$ cat src/rtl/hamming_pkg.sv
// Shared SECDED (16,11) definitions used by the receive decoder and the transmit encoder.
//
// Contents:
//   state_e        - receive decoder FSM states
//   NO_ERR/ONE_ERR/TWO_ERR - 2-bit error flag encodings written alongside decoded data
//   P*_POS         - parity bit positions inside the 16-bit codeword
//   GROUP_MASK[j]  - codeword bits whose index has bit j set (parity group j)
//   extract_data   - pull b11..b1 out of a codeword
//   secded_encode  - build a codeword from an 11-bit message
package hamming_pkg;

   typedef enum logic [2:0] {
      StIdle,
      StRdLo,
      StRdHi,
      StDecode,
      StWrLo,
      StWrHi,
      StDone
   } state_e;

   localparam logic [1:0] NO_ERR  = 2'b00;
   localparam logic [1:0] ONE_ERR = 2'b01;
   localparam logic [1:0] TWO_ERR = 2'b10;

   // Bit 0 is the overall parity, Hamming parity bits sit at the power-of-two positions.
   localparam int unsigned P0_POS = 0;
   localparam int unsigned P1_POS = 1;
   localparam int unsigned P2_POS = 2;
   localparam int unsigned P4_POS = 4;
   localparam int unsigned P8_POS = 8;

   localparam logic [3:0][15:0] GROUP_MASK = {16'hFF00, 16'hF0F0, 16'hCCCC, 16'hAAAA};

   // Data b1..b11 live at positions 3, 5, 6, 7, 9..15 (b1 is the LSB of the result).
   function automatic logic [10:0] extract_data(input logic [15:0] cw);
      return {cw[15:9], cw[7:5], cw[3]};
   endfunction

   function automatic logic [15:0] secded_encode(input logic [10:0] d);
      logic [15:0] cw;
      cw       = '0;
      cw[15:9] = d[10:4];
      cw[7:5]  = d[3:1];
      cw[3]    = d[0];
      // Parity positions are still zero here, so each group XOR only sees data bits.
      cw[P1_POS] = ^(cw & GROUP_MASK[0]);
      cw[P2_POS] = ^(cw & GROUP_MASK[1]);
      cw[P4_POS] = ^(cw & GROUP_MASK[2]);
      cw[P8_POS] = ^(cw & GROUP_MASK[3]);
      cw[P0_POS] = ^cw;
      return cw;
   endfunction

endpackage

$ cat src/rtl/secded_decode.sv
// Combinational SECDED (16,11) decoder.
//
// Ports:
//   cw    - 16-bit received codeword (bit k = Hamming position k, bit 0 = overall parity)
//   data  - corrected message b11..b1 (uncorrected on a double error)
//   flags - NO_ERR, ONE_ERR (bit corrected) or TWO_ERR (detected, not corrected)
module secded_decode
   import hamming_pkg::*;
(
   input  logic [15:0] cw,
   output logic [10:0] data,
   output logic [1:0]  flags
);

   logic [3:0]  syn;
   logic        par;
   logic [15:0] fixed;

   always_comb begin
      syn = '0;
      for (int j = 0; j < 4; j++) begin
         syn[j] = ^(cw & GROUP_MASK[j]);
      end
      par   = ^cw;
      fixed = cw;
      flags = NO_ERR;
      if (par) begin
         // Odd overall parity: one flipped bit at position syn (syn == 0 means p0 itself).
         fixed[syn] = ~cw[syn];
         flags      = ONE_ERR;
      end else if (syn != 4'd0) begin
         flags = TWO_ERR;
      end
      data = extract_data(fixed);
   end

endmodule

$ cat src/rtl/hamming_rx_decoder.sv
// Receive-side SECDED decoder: reads NUM_MSG two-byte codewords from SRC_BASE, decodes each
// and writes two result bytes per message to DST_BASE, then raises done.
//
// Ports:
//   clk      - clock, rising edge
//   init_n   - asynchronous active-low reset
//   start    - run request, honoured in idle and done
//   raddr    - memory read address; data_out is the combinational read data
//   waddr    - memory write address; data_in is the write data, write_en the store strobe
//   done     - run complete, held until the next start
module hamming_rx_decoder
   import hamming_pkg::*;
#(
   parameter int unsigned W          = 8,
   parameter int unsigned BYTE_COUNT = 256,
   parameter int unsigned SRC_BASE   = 30,
   parameter int unsigned DST_BASE   = 0,
   parameter int unsigned NUM_MSG    = 15
) (
   input  logic         clk,
   input  logic         init_n,
   input  logic         start,
   output logic [7:0]   raddr,
   input  logic [W-1:0] data_out,
   output logic [7:0]   waddr,
   output logic [W-1:0] data_in,
   output logic         write_en,
   output logic         done
);

   localparam int unsigned AW = (BYTE_COUNT > 1) ? $clog2(BYTE_COUNT) : 1;
   // Addresses wrap inside the memory; the 8-bit ports cap that at 256 bytes.
   localparam logic [7:0] ADDR_MASK = (AW >= 8) ? 8'hFF : 8'((1 << AW) - 1);
   localparam int unsigned IW = (NUM_MSG > 1) ? $clog2(NUM_MSG) : 1;
   localparam logic [IW-1:0] LAST_IDX = IW'(NUM_MSG - 1);
   localparam logic [7:0] SRC_B = 8'(SRC_BASE);
   localparam logic [7:0] DST_B = 8'(DST_BASE);

   state_e        state_q, state_d;
   logic [IW-1:0] idx_q, idx_d;
   logic [15:0]   cw_q, cw_d;
   logic [12:0]   res_q, res_d;  // {flags, data[10:0]}
   logic          done_q;

   logic [10:0] dec_data;
   logic [1:0]  dec_flags;
   logic [7:0]  offset;

   secded_decode u_decode (
      .cw    (cw_q),
      .data  (dec_data),
      .flags (dec_flags)
   );

   assign offset = 8'({idx_q, 1'b0});

   always_comb begin
      state_d  = state_q;
      idx_d    = idx_q;
      cw_d     = cw_q;
      res_d    = res_q;
      raddr    = '0;
      waddr    = '0;
      data_in  = '0;
      write_en = 1'b0;
      unique case (state_q)
         StIdle: begin
            if (start) begin
               idx_d   = '0;
               state_d = StRdLo;
            end
         end
         StRdLo: begin
            raddr      = (SRC_B + offset) & ADDR_MASK;
            cw_d[7:0]  = data_out[7:0];
            state_d    = StRdHi;
         end
         StRdHi: begin
            raddr      = (SRC_B + offset + 8'd1) & ADDR_MASK;
            cw_d[15:8] = data_out[7:0];
            state_d    = StDecode;
         end
         StDecode: begin
            res_d   = {dec_flags, dec_data};
            state_d = StWrLo;
         end
         StWrLo: begin
            write_en = 1'b1;
            waddr    = (DST_B + offset) & ADDR_MASK;
            data_in  = W'(res_q[7:0]);
            state_d  = StWrHi;
         end
         StWrHi: begin
            write_en = 1'b1;
            waddr    = (DST_B + offset + 8'd1) & ADDR_MASK;
            data_in  = W'({res_q[12:11], 3'b000, res_q[10:8]});
            if (idx_q == LAST_IDX) begin
               state_d = StDone;
            end else begin
               idx_d   = idx_q + 1'b1;
               state_d = StRdLo;
            end
         end
         StDone: begin
            if (start) begin
               idx_d   = '0;
               state_d = StRdLo;
            end
         end
         default: state_d = StIdle;
      endcase
   end

   always_ff @(posedge clk or negedge init_n) begin
      if (!init_n) begin
         state_q <= StIdle;
         idx_q   <= '0;
         cw_q    <= '0;
         res_q   <= '0;
         done_q  <= 1'b0;
      end else begin
         state_q <= state_d;
         idx_q   <= idx_d;
         cw_q    <= cw_d;
         res_q   <= res_d;
         done_q  <= (state_d == StDone);
      end
   end

   assign done = done_q;

endmodule

$ cat config.mk
export PLATFORM = asap7
export DESIGN_NAME = hamming_rx_decoder
export DESIGN_NICKNAME = d
export VERILOG_FILES = /design/src/rtl/hamming_pkg.sv /design/src/rtl/secded_decode.sv /design/src/rtl/hamming_rx_decoder.sv
export SDC_FILE = /design/constraint.sdc
export NUM_CORES = 1
export LEC_CHECK = 0
export ABC_AREA = 1
export BUFFER_PORTS_ARGS = -buffer_cell BUFx2_ASAP7_75t_R
export CAP_MARGIN = 20
export CORE_UTILIZATION = 62
export CORNER = WC
export DETAILED_ROUTE_END_ITERATION = 10
export GPL_TIMING_DRIVEN = 0
export HOLD_SLACK_MARGIN = 12.0
export PLACE_DENSITY = 0.85
export SLEW_MARGIN = 20
export SYNTH_ARGS = -nofsm -noshare
export SYNTH_HDL_FRONTEND = slang
export SYNTH_SLANG_ARGS = --single-unit
export TNS_END_PERCENT = 30
$ cat constraint.sdc
# times in ps, capacitances in fF
create_clock -name clk -period 1415 [get_ports clk]
set_input_delay 70.75 -clock clk [delete_from_list [all_inputs] [get_ports clk]]
set_output_delay 70.75 -clock clk [all_outputs]
set_load 3 [all_outputs]
# --- Yosys cells after proc, flatten, opt, wreduce, memory -nomap -nowiden ---
# Index checks and enable logic that the tools add are counted.
op_classes:
  shift: 0
  magnitude_cmp: 2
  div: 0
  addsub: 4
  n_mux: 18
  multipliers: 0
  reduce_logical: 12
  n_eq_ne: 10
  bitwise_logic: 1
op_table:
  columns: ["op", "n"]
  rows:
  - ["16-bit XOR reduction", 5]
  - ["3-bit one-hot mux with 6 select lines", 1]
  - ["16-bit bitwise mux", 1]
  - ["16-bit 2-to-1 mux", 1]
  - ["8-bit one-hot mux with 2 select lines", 1]
  - ["7-bit one-hot mux with 2 select lines", 1]
  - ["3-bit equality test (second input constant)", 4]
  - ["6-bit one-hot mux with 2 select lines", 1]
  - ["4-bit 2-to-1 mux", 2]
  - ["4-bit one-hot mux with 2 select lines", 1]
  - ["6-bit by 1-bit adder with 7-bit output (second input constant)", 1]
  - ["5-bit by 1-bit adder with 6-bit output (second input constant)", 1]
  - ["5-bit by 5-bit adder with 6-bit output (first input constant)", 1]
  - ["3-bit by 2-bit equality test with 1-bit output (second input constant)", 2]
  - ["3-bit 2-to-1 mux", 2]
  - ["4-bit by 5-bit < comparator with 1-bit output (second input constant)", 1]
  - ["4-bit by 1-bit adder with 4-bit output (second input constant)", 1]
  - ["1-bit binary-select mux with 4-bit select", 1]
  - ["1-bit demux with 4-bit select", 1]
  - ["4-bit equality test (second input constant)", 1]
  - ["4-bit by 1-bit >= comparator with 1-bit output (second input constant)", 1]
  - ["2-bit 2-to-1 mux", 2]
  - ["4-bit nonzero test", 1]
  - ["2-bit OR reduction", 2]
  - ["other kinds (9)", 11]
totals:
  mem_bits_rw: 0
  out_inout_bits: 26
  wordCells: 53
  mem_bits_ro: 0
  register_bits: 37
  memories: 0
  latchBits: 0
  inputBits: 11

# --- Longest topological paths before layout ---
# Gate-level depths: netlist of the first run.
logic_depth:
  depth_word: 7
  ltp_mapped: 12
  ltp_nobuf: 10

# --- Cells and area by module ---
# From an unflattened synthesis of the first run, not the netlist that was laid out.
unflattened:
  hier_cells: 364
  hier_area_um2: 46.029
modules_own_cells:
  columns: ["mod", "seq_area_each_um2", "instances", "cells_each", "area_per_inst_um2"]
  rows:
  - ["hamming_rx_decoder", 14.026, 1, 219, 29.904]
  - ["secded_decode", 0.000, 1, 145, 16.125]

# --- Least setup slack after synthesis of the first run ---
# No wires, ideal clock.
synth_path:
  path_type: "register to register"
  start: "register cw_q[14]"
  end: "register res_q[7]"
  stages_incl_launch_ff: 12
  required_time_ps: 1378.8
  n_path_buf: 1
  t_arrival_ps: 490.7
  synth_period_minus_slack_ps: 526.8
  slack_ps: 888.2
  path_cell_list: "DFFASRHQNx1 > XNOR2x1 > XOR2x2 > XNOR2x2 > INVx2 > NAND2x2 > AOI21x1 > NOR2x1 > OAI21x1 > BUFx6f > OAI21x1 > NAND2x2"
synth_via:
  elab_chain_cells: 7
  elab_cells_between_ends: 14
  cone_classes: "order compare: 2; mux: 6; bitwise: 1; reduce/logical: 5"
synth_lines:
  columns: ["element", "line", "source"]
  rows:
  - ["from (decl)", "hamming_rx_decoder.sv:41", "logic [15:0] cw_q, cw_d;"]
  - ["from (signal assigned)", "hamming_rx_decoder.sv:124", "cw_q <= cw_d;"]
  - ["16-bit XOR reduction", "secded_decode.sv:22", "syn[j] = ^(cw & GROUP_MASK[j]);"]
  - ["4-bit by 5-bit < comparator with 1-bit output (implied by the code) / 4-bit by 1-bit >= comparator with 1-bit output (equally long branches)", "secded_decode.sv:29", "fixed[syn] = ~cw[syn];"]
  - ["1-bit logical AND (implied by the code)", "secded_decode.sv:29", null]
  - ["1-bit 2-to-1 mux (implied by the code)", "secded_decode.sv:29", null]
  - ["1-bit demux with 4-bit select", "secded_decode.sv:29", null]
  - ["16-bit bitwise mux", "secded_decode.sv:29", null]
  - ["16-bit 2-to-1 mux (*)", "secded_decode.sv:27", "if (par) begin"]
  - ["to (signal assigned)", "hamming_rx_decoder.sv:125", "res_q <= res_d;"]
  - ["to (decl)", "hamming_rx_decoder.sv:42", "logic [12:0] res_q, res_d;"]
# Mark *: on every way between the ends. The rest lies on a longest branch, timed or not. The select of a mux whose other input is x is not followed.
# A chain may end at the register's enable or synchronous reset.

# --- Worst setup path after layout of the first run ---
layout_path:
  start: "register state_q[1]"
  end: "output raddr[2]"
layout_via:
  elab_chain_cells: 2
  elab_cells_between_ends: 3
  cone_classes: "eq/ne: 2; mux: 1"
layout_lines:
  columns: ["element", "line", "source"]
  rows:
  - ["from (decl)", "hamming_rx_decoder.sv:39", "state_e state_q, state_d;"]
  - ["from (signal assigned)", "hamming_rx_decoder.sv:116", "state_q <= StIdle;"]
  - ["from (signal assigned)", "hamming_rx_decoder.sv:122", "state_q <= state_d;"]
  - ["3-bit by 2-bit equality test with 1-bit output / 3-bit by 1-bit equality test with 1-bit output (equally long branches)", "hamming_rx_decoder.sv:66", "unique case (state_q)"]
  - ["7-bit one-hot mux with 2 select lines (*)", "hamming_rx_decoder.sv:66", null]
  - ["to (decl)", "hamming_rx_decoder.sv:23", "output logic [7:0] raddr,"]
# Mark *: on every way between the ends. The rest lies on a longest branch, timed or not.

==> impl_metrics.json, run 1 <==
{
  "drc": 0,
  "status": "complete, no violations",
  "cts_buffer_depth": 2,
  "cp.arrival_ps": 528,
  "rows": 29,
  "worst-path-max-fanout": 10,
  "r2r_cells": 10,
  "hold_violations": 0,
  "synthesis.area_um2": 41.3,
  "tns_ps": 0,
  "vias_per_cell": 6.15,
  "insertion_delay_ps": 80,
  "cp.depth": 9,
  "gp_congestion": 0.533,
  "yosysSeqAreaShare": 0.340,
  "start_util": 0.651,
  "cts_setup_buffers": 0,
  "max_clock_freq_ghz": 1.67,
  "area_growth_syn_to_layout_pct": 17.9,
  "setup_ws_ps": 817,
  "final_cell_mix": "60 x BUFx2, 53 x INVx1, 37 x DFFASRHQNx1, 37 x TIEHIx1, 33 x NOR2x1",
  "fin_crit_sh": 0.423,
  "grt_pass1_vias": 2737,
  "synth.avg_cell_area_um2": 0.128,
  "layout_commonest_cell": "BUFx2",
  "synth.distinct_cells": 26,
  "dp.cells": 452,
  "fin_area_um2": 48.7,
  "rsz0062_at_grt": "false",
  "first_iter_violations": 66,
  "cts_resized": 0,
  "antenna_left": 0,
  "ys_warn_count": 1,
  "final_max_slew_viol_count": 0,
  "antenna_cells": 0,
  "route.vias.total": 2889,
  "cts-root-buf": "BUFx2",
  "fillers": 334,
  "place_area_um2": 47.0,
  "port_buffers": 31,
  "drt-wirelength-per-cell_um": 1.53,
  "crit_top_cell": "BUFx2",
  "cp.required_ps": 1344,
  "dr.pass1.iters": 4,
  "wl_m2_um": 239,
  "final_layout_size_suffix_gt1_frac": 0.296,
  "cp_cell_sequence": "BUFx2 > INVx1 > NAND2x1 > NOR2x1 > BUFx2 > NOR2x1 > INVx1 > OA21x2 > BUFx2",
  "ys_seq_elements": 37,
  "crit_buf_inv": 5,
  "place_ws_ps": 853,
  "ioPinCount": 37,
  "max_stage_delay_ps": 93,
  "dieWidth_um": 10.2,
  "critPathKind": "reg -> out",
  "die_area_um2": 103,
  "postCtsHoldBufs": 0,
  "crit_slowest_cell": "DFFASRHQNx1",
  "period_needed_ps": 598,
  "hold_path.class": "in -> reg",
  "final_net_count": 423,
  "grt_use_total": 0.0904,
  "start_kind": "flip-flop",
  "finalSetupViolations": 0,
  "wl_m3_um": 386,
  "clock_skew_ps": 8.97,
  "core_um2": 63.4,
  "path_clk_slew_ps": 52,
  "whs_path_depth": 2,
  "hpwl_um": 572,
  "overflow": 0,
  "clock-sinks": 37,
  "die_h_um": 10.2,
  "m4WireLength_um": 72,
  "grt_max_degree": 38,
  "end_kind": "primary output",
  "maxCapViolations": 0,
  "cp_top_family": "buffers and inverters",
  "slew_headroom": 0.641,
  "cts_buffers": 5,
  "cts_tree": "done",
  "fin_cells": 470,
  "htree_num_levels": 2,
  "drt-total-wl_um": 718,
  "synth_cells": 323,
  "grt_pass1_wl_um": 1190,
  "worst_pin_slew_ps": 115
}
[synthesized netlist by cell type, drive strengths merged]
cell,instances,area [um2]
XNOR2,7,1.15
BUF,18,1.53
TIEHI,1,0.0437
INV,55,2.43
NAND2,38,4.32
AND2,5,0.437
OR4,1,0.102
AND3,24,2.10
DFFASRHQN,37,14.0
XOR2,19,3.11
OAI21,19,2.22
NOR3,1,0.160
AO32,3,0.350
TIELO,1,0.0437
OA21,11,1.12
OR3,4,0.350
AOI21,20,2.33
AO22,6,0.787
OAI22,1,0.146
NOR2,33,2.89
AO21,19,1.66
[logic make-up (layout without fill, tap and decap cells)]
logic type      Yosys count  in the layout  synth area share
buf+inv                  73            122            0.0960
flops                    37             37             0.340
compound gates           79             79             0.209
other cells               2             42           0.00212
xor+xnor                 26             26             0.103
simple gates            106            106             0.251
[area by class of cell]
| class | instances | area (um2) | area share |
|---|---|---|---|
| Clock buffer | 6 | 0.539 | 0.0111 |
| Sequential cell | 37 | 14.0 | 0.288 |
| Tie cell | 42 | 1.84 | 0.0377 |
| Buffer | 18 | 1.53 | 0.0314 |
| Timing Repair Buffer | 42 | 3.32 | 0.0683 |
| Multi-Input combinational cell | 211 | 23.2 | 0.477 |
| Clock inverter | 1 | 0.0875 | 0.00180 |
| Tap cell | 58 | 1.69 | 0.0347 |
| Inverter | 55 | 2.43 | 0.0500 |
[routing by layer]
metal	track usage	part of all wire
M3	0.196	0.54
M7	0	0
M4	0.0254	0.10
M6	0	0
M2	0.195	0.33
M5	0.0218	0.028
[flip-flops by register name (all words and copies together) (netlist names)]
register,count
cw_q,16
done,1
idx_q,4
res_q,13
state_q,3
[worst paths after layout]
check,start,end,slack (ps)
setup / recovery,state_q[1]$_DFF_PN0_,raddr[2],817
hold reg to reg,res_q[12]$_DFFE_PN0P_,res_q[12]$_DFFE_PN0P_,81
min in group asynchronous,init_n,cw_q[4]$_DFFE_PN0P_,29
setup reg to reg,cw_q[7]$_DFFE_PN0P_,res_q[4]$_DFFE_PN0P_,845
max in group asynchronous,init_n,res_q[3]$_DFFE_PN0P_,1312
hold / removal,data_out[0],cw_q[0]$_DFFE_PN0P_,18
[stage by stage]
stage	hold slack (ps)	util
finish	18.4	0.768
global route	14.0	0.768
CTS	12.6	0.751
detailed placement	83.4	0.741
global placement	83.2	0.741
floorplan	42.5	-
Power of run 1 is left out: the tool's default activity adds up to more than one toggle a clock period on the data nets, which glitch-free logic cannot reach.
==> run 2: changes to the inputs <==
--- a/config.mk
+++ b/config.mk
@@ -5,15 +5,15 @@
 export SDC_FILE = /design/constraint.sdc
 export NUM_CORES = 1
 export LEC_CHECK = 0
-export ABC_AREA = 1
+export ABC_AREA = 0
 export BUFFER_PORTS_ARGS = -buffer_cell BUFx2_ASAP7_75t_R
 export CAP_MARGIN = 20
-export CORE_UTILIZATION = 62
+export CORE_UTILIZATION = 53
 export CORNER = WC
 export DETAILED_ROUTE_END_ITERATION = 10
 export GPL_TIMING_DRIVEN = 0
 export HOLD_SLACK_MARGIN = 12.0
-export PLACE_DENSITY = 0.85
+export PLACE_DENSITY = 0.78
 export SLEW_MARGIN = 20
 export SYNTH_ARGS = -nofsm -noshare
 export SYNTH_HDL_FRONTEND = slang
==> constraint.sdc (replaced) <==
# times in ps, capacitances in fF
create_clock -name clk -period 520 [get_ports clk]
set_input_delay 26 -clock clk [delete_from_list [all_inputs] [get_ports clk]]
set_output_delay 26 -clock clk [all_outputs]
set_load 3 [all_outputs]
==> run 2 against run 1 <==
  * The run now ends with negative setup slack unresolved
  * Worst setup slack worse by 860 ps
  * Wire length up 2.8%
  * Clock skew down 0.61 ps
  * Area after synthesis down 9.1%
  * Flip-flop and latch count unchanged
  * Global-route usage down 0.56 points
  * First-iteration DRC count down 47%
  * Die area up 5.1%
  * Critical path type is now reg -> reg
==> impl_metrics.json, run 2 <==
{
  "yosysSeqAreaShare": 0.374,
  "period_needed_ps": 567,
  "r2r_slack_ps": -47,
  "clock_skew_ps": 8.36,
  "grt_pass1_wl_um": 1200,
  "dr.pass1.iters": 5,
  "rows": 30,
  "ys_warn_count": 1,
  "fin_crit_sh": 1.09,
  "crit_buf_inv": 1,
  "worst-path-max-fanout": 8,
  "max_stage_delay_ps": 119,
  "wl_m3_um": 364,
  "cts-root-buf": "BUFx2",
  "final_cell_mix": "90 x BUFx2, 37 x DFFASRHQNx1, 37 x TIEHIx1",
  "die_area_um2": 108,
  "final_layout_size_suffix_gt1_frac": 0.428,
  "cp.depth": 9,
  "largest_reg_flops": 16,
  "ioPinCount": 37,
  "synth_area_leaders": "DFFASRHQNx1 37%, XNOR2x2 7.7%, AO21x1 7.2%, NOR2x1 6.8%, OR3x1 4.7%",
  "layout_commonest_cell": "BUFx2",
  "crit_top_cell": "XNOR2x2",
  "status": "finished with violations",
  "crit_path_end": "res_q[10]$_DFFE_PN0P_",
  "finish.utilization": 0.706,
  "critPathKind": "reg -> reg",
  "r2r_start": "cw_q[3]$_DFFE_PN0P_",
  "grt_max_degree": 28,
  "finalSetupViolations": 11,
  "setup_ws_ps": -47.4,
  "synth_cells": 272,
  "area_growth_syn_to_layout_pct": 27.6,
  "synthTopCellsByCount": "37 x DFFASRHQNx1, 31 x AO21x1, 29 x NOR2x1",
  "end_kind": "flip-flop",
  "max_clock_freq_ghz": 1.76,
  "drt-wirelength-per-cell_um": 1.62,
  "core_um2": 67.8,
  "synth_ff_type": "DFFASRHQNx1",
  "fillers": 370,
  "start_kind": "flip-flop",
  "synth.distinct_cells": 32,
  "cts_buffer_depth": 2,
  "slew_headroom": 0.433,
  "cts_buffers": 5,
  "ys_seq_elements": 37,
  "cp_cell_sequence": "XNOR2x2 > XNOR2x2 > XNOR2x1 > BUFx6f > NOR2x2 > AO22x1 > OA33x2 > AO221x2 > OA21x2",
  "hold_violations": 0,
  "die_h_um": 10.4,
  "cp.required_ps": 595,
  "htree_num_levels": 2,
  "r2r_cells": 9,
  "final_max_slew_viol_count": 0,
  "rr_endpoint": "res_q[10]$_DFFE_PN0P_",
  "synth.most_common_cell": "DFFASRHQNx1",
  "final_net_count": 405,
  "worst_pin_slew_ps": 181,
  "cts_tree": "done",
  "cp_top_family": "compound AO/OA/AOI/OAI gates",
  "start_util": 0.554,
  "hp-start": "data_out[5]",
  "crit_slowest_cell": "DFFASRHQNx1",
  "route.vias.total": 2870,
  "m4WireLength_um": 66,
  "dieWidth_um": 10.4,
  "violations": "negative setup slack",
  "reg_top3": "cw_q: 16 flops, res_q: 13 flops, idx_q: 4 flops",
  "grt_pass1_vias": 2541,
  "clock-sinks": 37,
  "synth_top_area_frac": 0.374,
  "first_iter_violations": 35,
  "insertion_delay_ps": 79,
  "startpoint": "cw_q[3]$_DFFE_PN0P_",
  "cp.arrival_ps": 642,
  "path_clk_slew_ps": 53,
  "synth_top_area_cell": "DFFASRHQNx1",
  "synth.avg_cell_area_um2": 0.138,
  "wl_m2_um": 279,
  "hpwl_um": 515,
  "top_register": "cw_q",
  "antenna_cells": 0,
  "port_buffers": 31,
  "rsz0062_at_grt": "true",
  "maxCapViolations": 0,
  "drc": 0,
  "synthesis.area_um2": 37.5,
  "gp_congestion": 0.550,
  "overflow": 0,
  "grt_use_total": 0.0847,
  "hold_path.class": "in -> reg",
  "antenna_left": 0,
  "drt-total-wl_um": 738,
  "vias_per_cell": 6.31,
  "synthArstFlopShare": 1.00
}
-- run 2: repair_timing --
item / CTS / global route
endpoints found under the hold margin: 55 / 0
hold buffers: 23 / 0
gates resized for setup: 9 / 8
endpoints found under the setup margin: 17 / 18
setup buffers: 11 / 10
gates cloned: 0 / 0
pin swaps: 11 / 7
-- run 2: layout make-up --
cell class	instances	area (um2)	area share
Multi-Input combinational cell	200	21.7	0.454
Sequential cell	37	14.0	0.293
Timing Repair Buffer	75	5.70	0.119
Tie cell	42	1.84	0.0384
Tap cell	60	1.75	0.0365
Buffer	18	1.47	0.0307
Inverter	15	0.700	0.0146
Clock buffer	7	0.612	0.0128
Clock inverter	1	0.0729	0.00152
-- run 2: worst min path at each step --
stage / endpoint / slack, ps / cells after the start
2_1_floorplan: cw_q[0]$_DFFE_PN0P_ / -2 / 0
3_3_place_gp: cw_q[2]$_DFFE_PN0P_ / 64 / 2
3_5_place_dp: cw_q[12]$_DFFE_PN0P_ / 64 / 2
4_1_cts: cw_q[14]$_DFFE_PN0P_ / 19 / 4
5_1_grt: cw_q[13]$_DFFE_PN0P_ / 15 / 4
6_report: cw_q[13]$_DFFE_PN0P_ / 21 / 4
-- run 2: layer usage --
metal,vias to the layer above,part of all wire,track usage
M5,0,0.035,0.0269
M4,33,0.089,0.0200
M6,0,0,0
M7,-,0,0
M1,1114,-,-
M3,204,0.49,0.165
M2,1519,0.38,0.203
-- run 2: kinds of logic (layout without fill, tap and decap cells) --
kind of cell / count (synthesis) / after routing / share of synthesized area
XOR/XNOR: 28 / 28 / 0.122
buffers and inverters: 33 / 116 / 0.0544
flip-flops: 37 / 37 / 0.374
AND/OR/NAND/NOR: 96 / 96 / 0.228
AO/OA/AOI/OAI: 76 / 76 / 0.220
other: 2 / 42 / 0.00233
-- run 2: through the flow --
step	area [um2]	hold slack, ps	setup WS, ps	cells	setup TNS [ps]
CTS	46.8	18.9	-56.1	445	-478
floorplan	39.3	-2.25	-32.8	312	-245
global route	47.9	15.4	-55.9	455	-492
finish	47.9	20.7	-47.4	455	-389
detailed placement	43.3	64.5	-70.4	403	-631
global placement	43.3	63.9	-67.0	403	-588
-- run 2: worst register-to-register path, stage delays in order, from the launching register on --
cell,delay (ps)
DFFASRHQNx1,119
XNOR2x2,68
XNOR2x2,46
XNOR2x1,40
BUFx6f,42
NOR2x2,22
AO22x1,43
OA33x2,64
AO221x2,74
OA21x2,46
Power of run 2 is left out for the same reason.
==> run 3: changes to the inputs <==
--- a/config.mk
+++ b/config.mk
@@ -8,6 +8,8 @@
 export ABC_AREA = 0
 export BUFFER_PORTS_ARGS = -buffer_cell BUFx2_ASAP7_75t_R
 export CAP_MARGIN = 20
+export CORE_ASPECT_RATIO = 0.6
+export CORE_MARGIN = 0.75
 export CORE_UTILIZATION = 53
 export CORNER = WC
 export DETAILED_ROUTE_END_ITERATION = 10
==> run 3 against run 2 <==
  * The flow still finishes with violations (negative setup slack)
  * Worst setup slack better by 9.7 ps
  * Critical path depth shrank 1
  * Via count is 1.4% higher
==> impl_metrics.json, run 3 (same netlist as run 2, synthesis figures left out) <==
{
  "hpwl_um": 547,
  "violations": "negative setup slack",
  "maxCapViolations": 0,
  "end_kind": "flip-flop",
  "area_growth_syn_to_layout_pct": 28.2,
  "cts_buffer_depth": 2,
  "fin_crit_sh": 1.07,
  "grtUsagem4": 0.0300,
  "grt_busiest_layer": "M2",
  "drt-total-wl_um": 781,
  "antenna_left": 0,
  "slew_headroom": 0.650,
  "cts_buffers": 5,
  "r2r_slack_ps": -38,
  "final_layout_size_suffix_gt1_frac": 0.432,
  "first_iter_violations": 65,
  "start_kind": "flip-flop",
  "final_cell_mix": "91 x BUFx2, 37 x DFFASRHQNx1, 37 x TIEHIx1",
  "place_area_um2": 42.9,
  "rsz0062_at_grt": "true",
  "drc": 0,
  "final_max_slew_viol_count": 0,
  "dieWidth_um": 12.4,
  "start_util": 0.557,
  "clock-sinks": 37,
  "cp.required_ps": 595,
  "worst_pin_slew_ps": 112,
  "grt_max_degree": 38,
  "fin_area_um2": 48.1,
  "hold_path.class": "in -> reg",
  "rows": 23,
  "grt_pass1_wl_um": 1220,
  "finalSetupViolations": 11,
  "period_needed_ps": 558,
  "port_buffers": 31,
  "die_h_um": 8.02,
  "htree_num_levels": 2,
  "status": "finished with violations",
  "clock_skew_ps": 5.93,
  "worst-path-max-fanout": 7,
  "dr.pass1.iters": 3,
  "finish.utilization": 0.714,
  "fillers": 360,
  "grt_use_total": 0.0962,
  "cts_tree": "done",
  "fin_hold_ws_ps": 22.6,
  "route.vias.total": 2910,
  "overflow": 0,
  "cp.arrival_ps": 633,
  "vias_per_cell": 6.48,
  "drt-wirelength-per-cell_um": 1.74,
  "cts-root-buf": "BUFx4",
  "reg_top3": "cw_q: 16 flops, res_q: 13 flops, idx_q: 4 flops",
  "path_clk_slew_ps": 37,
  "gp_congestion": 0.577,
  "m3_usage": 0.171,
  "hold_violations": 0,
  "layout_commonest_cell": "BUFx2",
  "final_net_count": 413,
  "setup_ws_ps": -37.8,
  "place_ws_ps": -73.3,
  "top_register": "cw_q",
  "critPathKind": "reg -> reg",
  "largest_reg_flops": 16,
  "m2_usage": 0.256,
  "antenna_cells": 0,
  "ioPinCount": 37,
  "max_clock_freq_ghz": 1.79,
  "die_area_um2": 99.2,
  "core_um2": 67.4,
  "grt_pass1_vias": 2582,
  "insertion_delay_ps": 82
}
run 3: cell types whose count changed in the layout (fill, tap and decap cells not counted), sizes merged:
cell,delta
INV,+2
BUF,+6
run 3: path summary, 6_finish.rpt:
path	startpoint	to	cells past startpoint
max in group asynchronous	init_n	done$_DFF_PN0_	6
hold / removal	data_out[1]	cw_q[1]$_DFFE_PN0P_	4
setup / recovery	cw_q[2]$_DFFE_PN0P_	res_q[2]$_DFFE_PN0P_	8
min in group asynchronous	init_n	res_q[4]$_DFFE_PN0P_	5
hold reg to reg	res_q[11]$_DFFE_PN0P_	res_q[11]$_DFFE_PN0P_	1
setup reg to reg	cw_q[2]$_DFFE_PN0P_	res_q[2]$_DFFE_PN0P_	8
run 3: per-layer routing:
layer,routed length (um),share of wire
M2,328,0.42
M3,348,0.45
M4,90,0.12
M5,14,0.018
M6,0,0
M7,0,0
run 3: through the flow:
step / setup TNS [ps] / cells
after floorplan: -245 / 312
after global placement: -608 / 389
after detailed placement: -656 / 389
after CTS: -316 / 440
after global routing: -441 / 449
final: -335 / 449
run 3: cell type report:
cell class	instances	area, um2	share of cell area
Clock buffer	5	0.510	0.0106
Tie cell	42	1.84	0.0382
Sequential cell	37	14.0	0.291
Tap cell	46	1.34	0.0279
Timing Repair Buffer	83	6.39	0.133
Inverter	15	0.685	0.0142
Buffer	18	1.44	0.0300
Clock inverter	3	0.262	0.00545
Multi-Input combinational cell	200	21.7	0.450
run 3: critical path: stages, from the launching register on:
cell	delay, ps
DFFASRHQNx1	119
XNOR2x2	60
XNOR2x1	40
XNOR2x2	80
AND2x2	41
AO21x1	33
AO222x2	61
AO221x2	72
OA31x2	43
run 3: repair_timing:
action	CTS	global route
pin swaps	10	7
hold buffers	19	4
gates resized for setup	5	5
setup buffers	24	3
endpoints found under the hold margin	55	9
endpoints found under the setup margin	17	16
Power of run 3 is left out for the same reason.
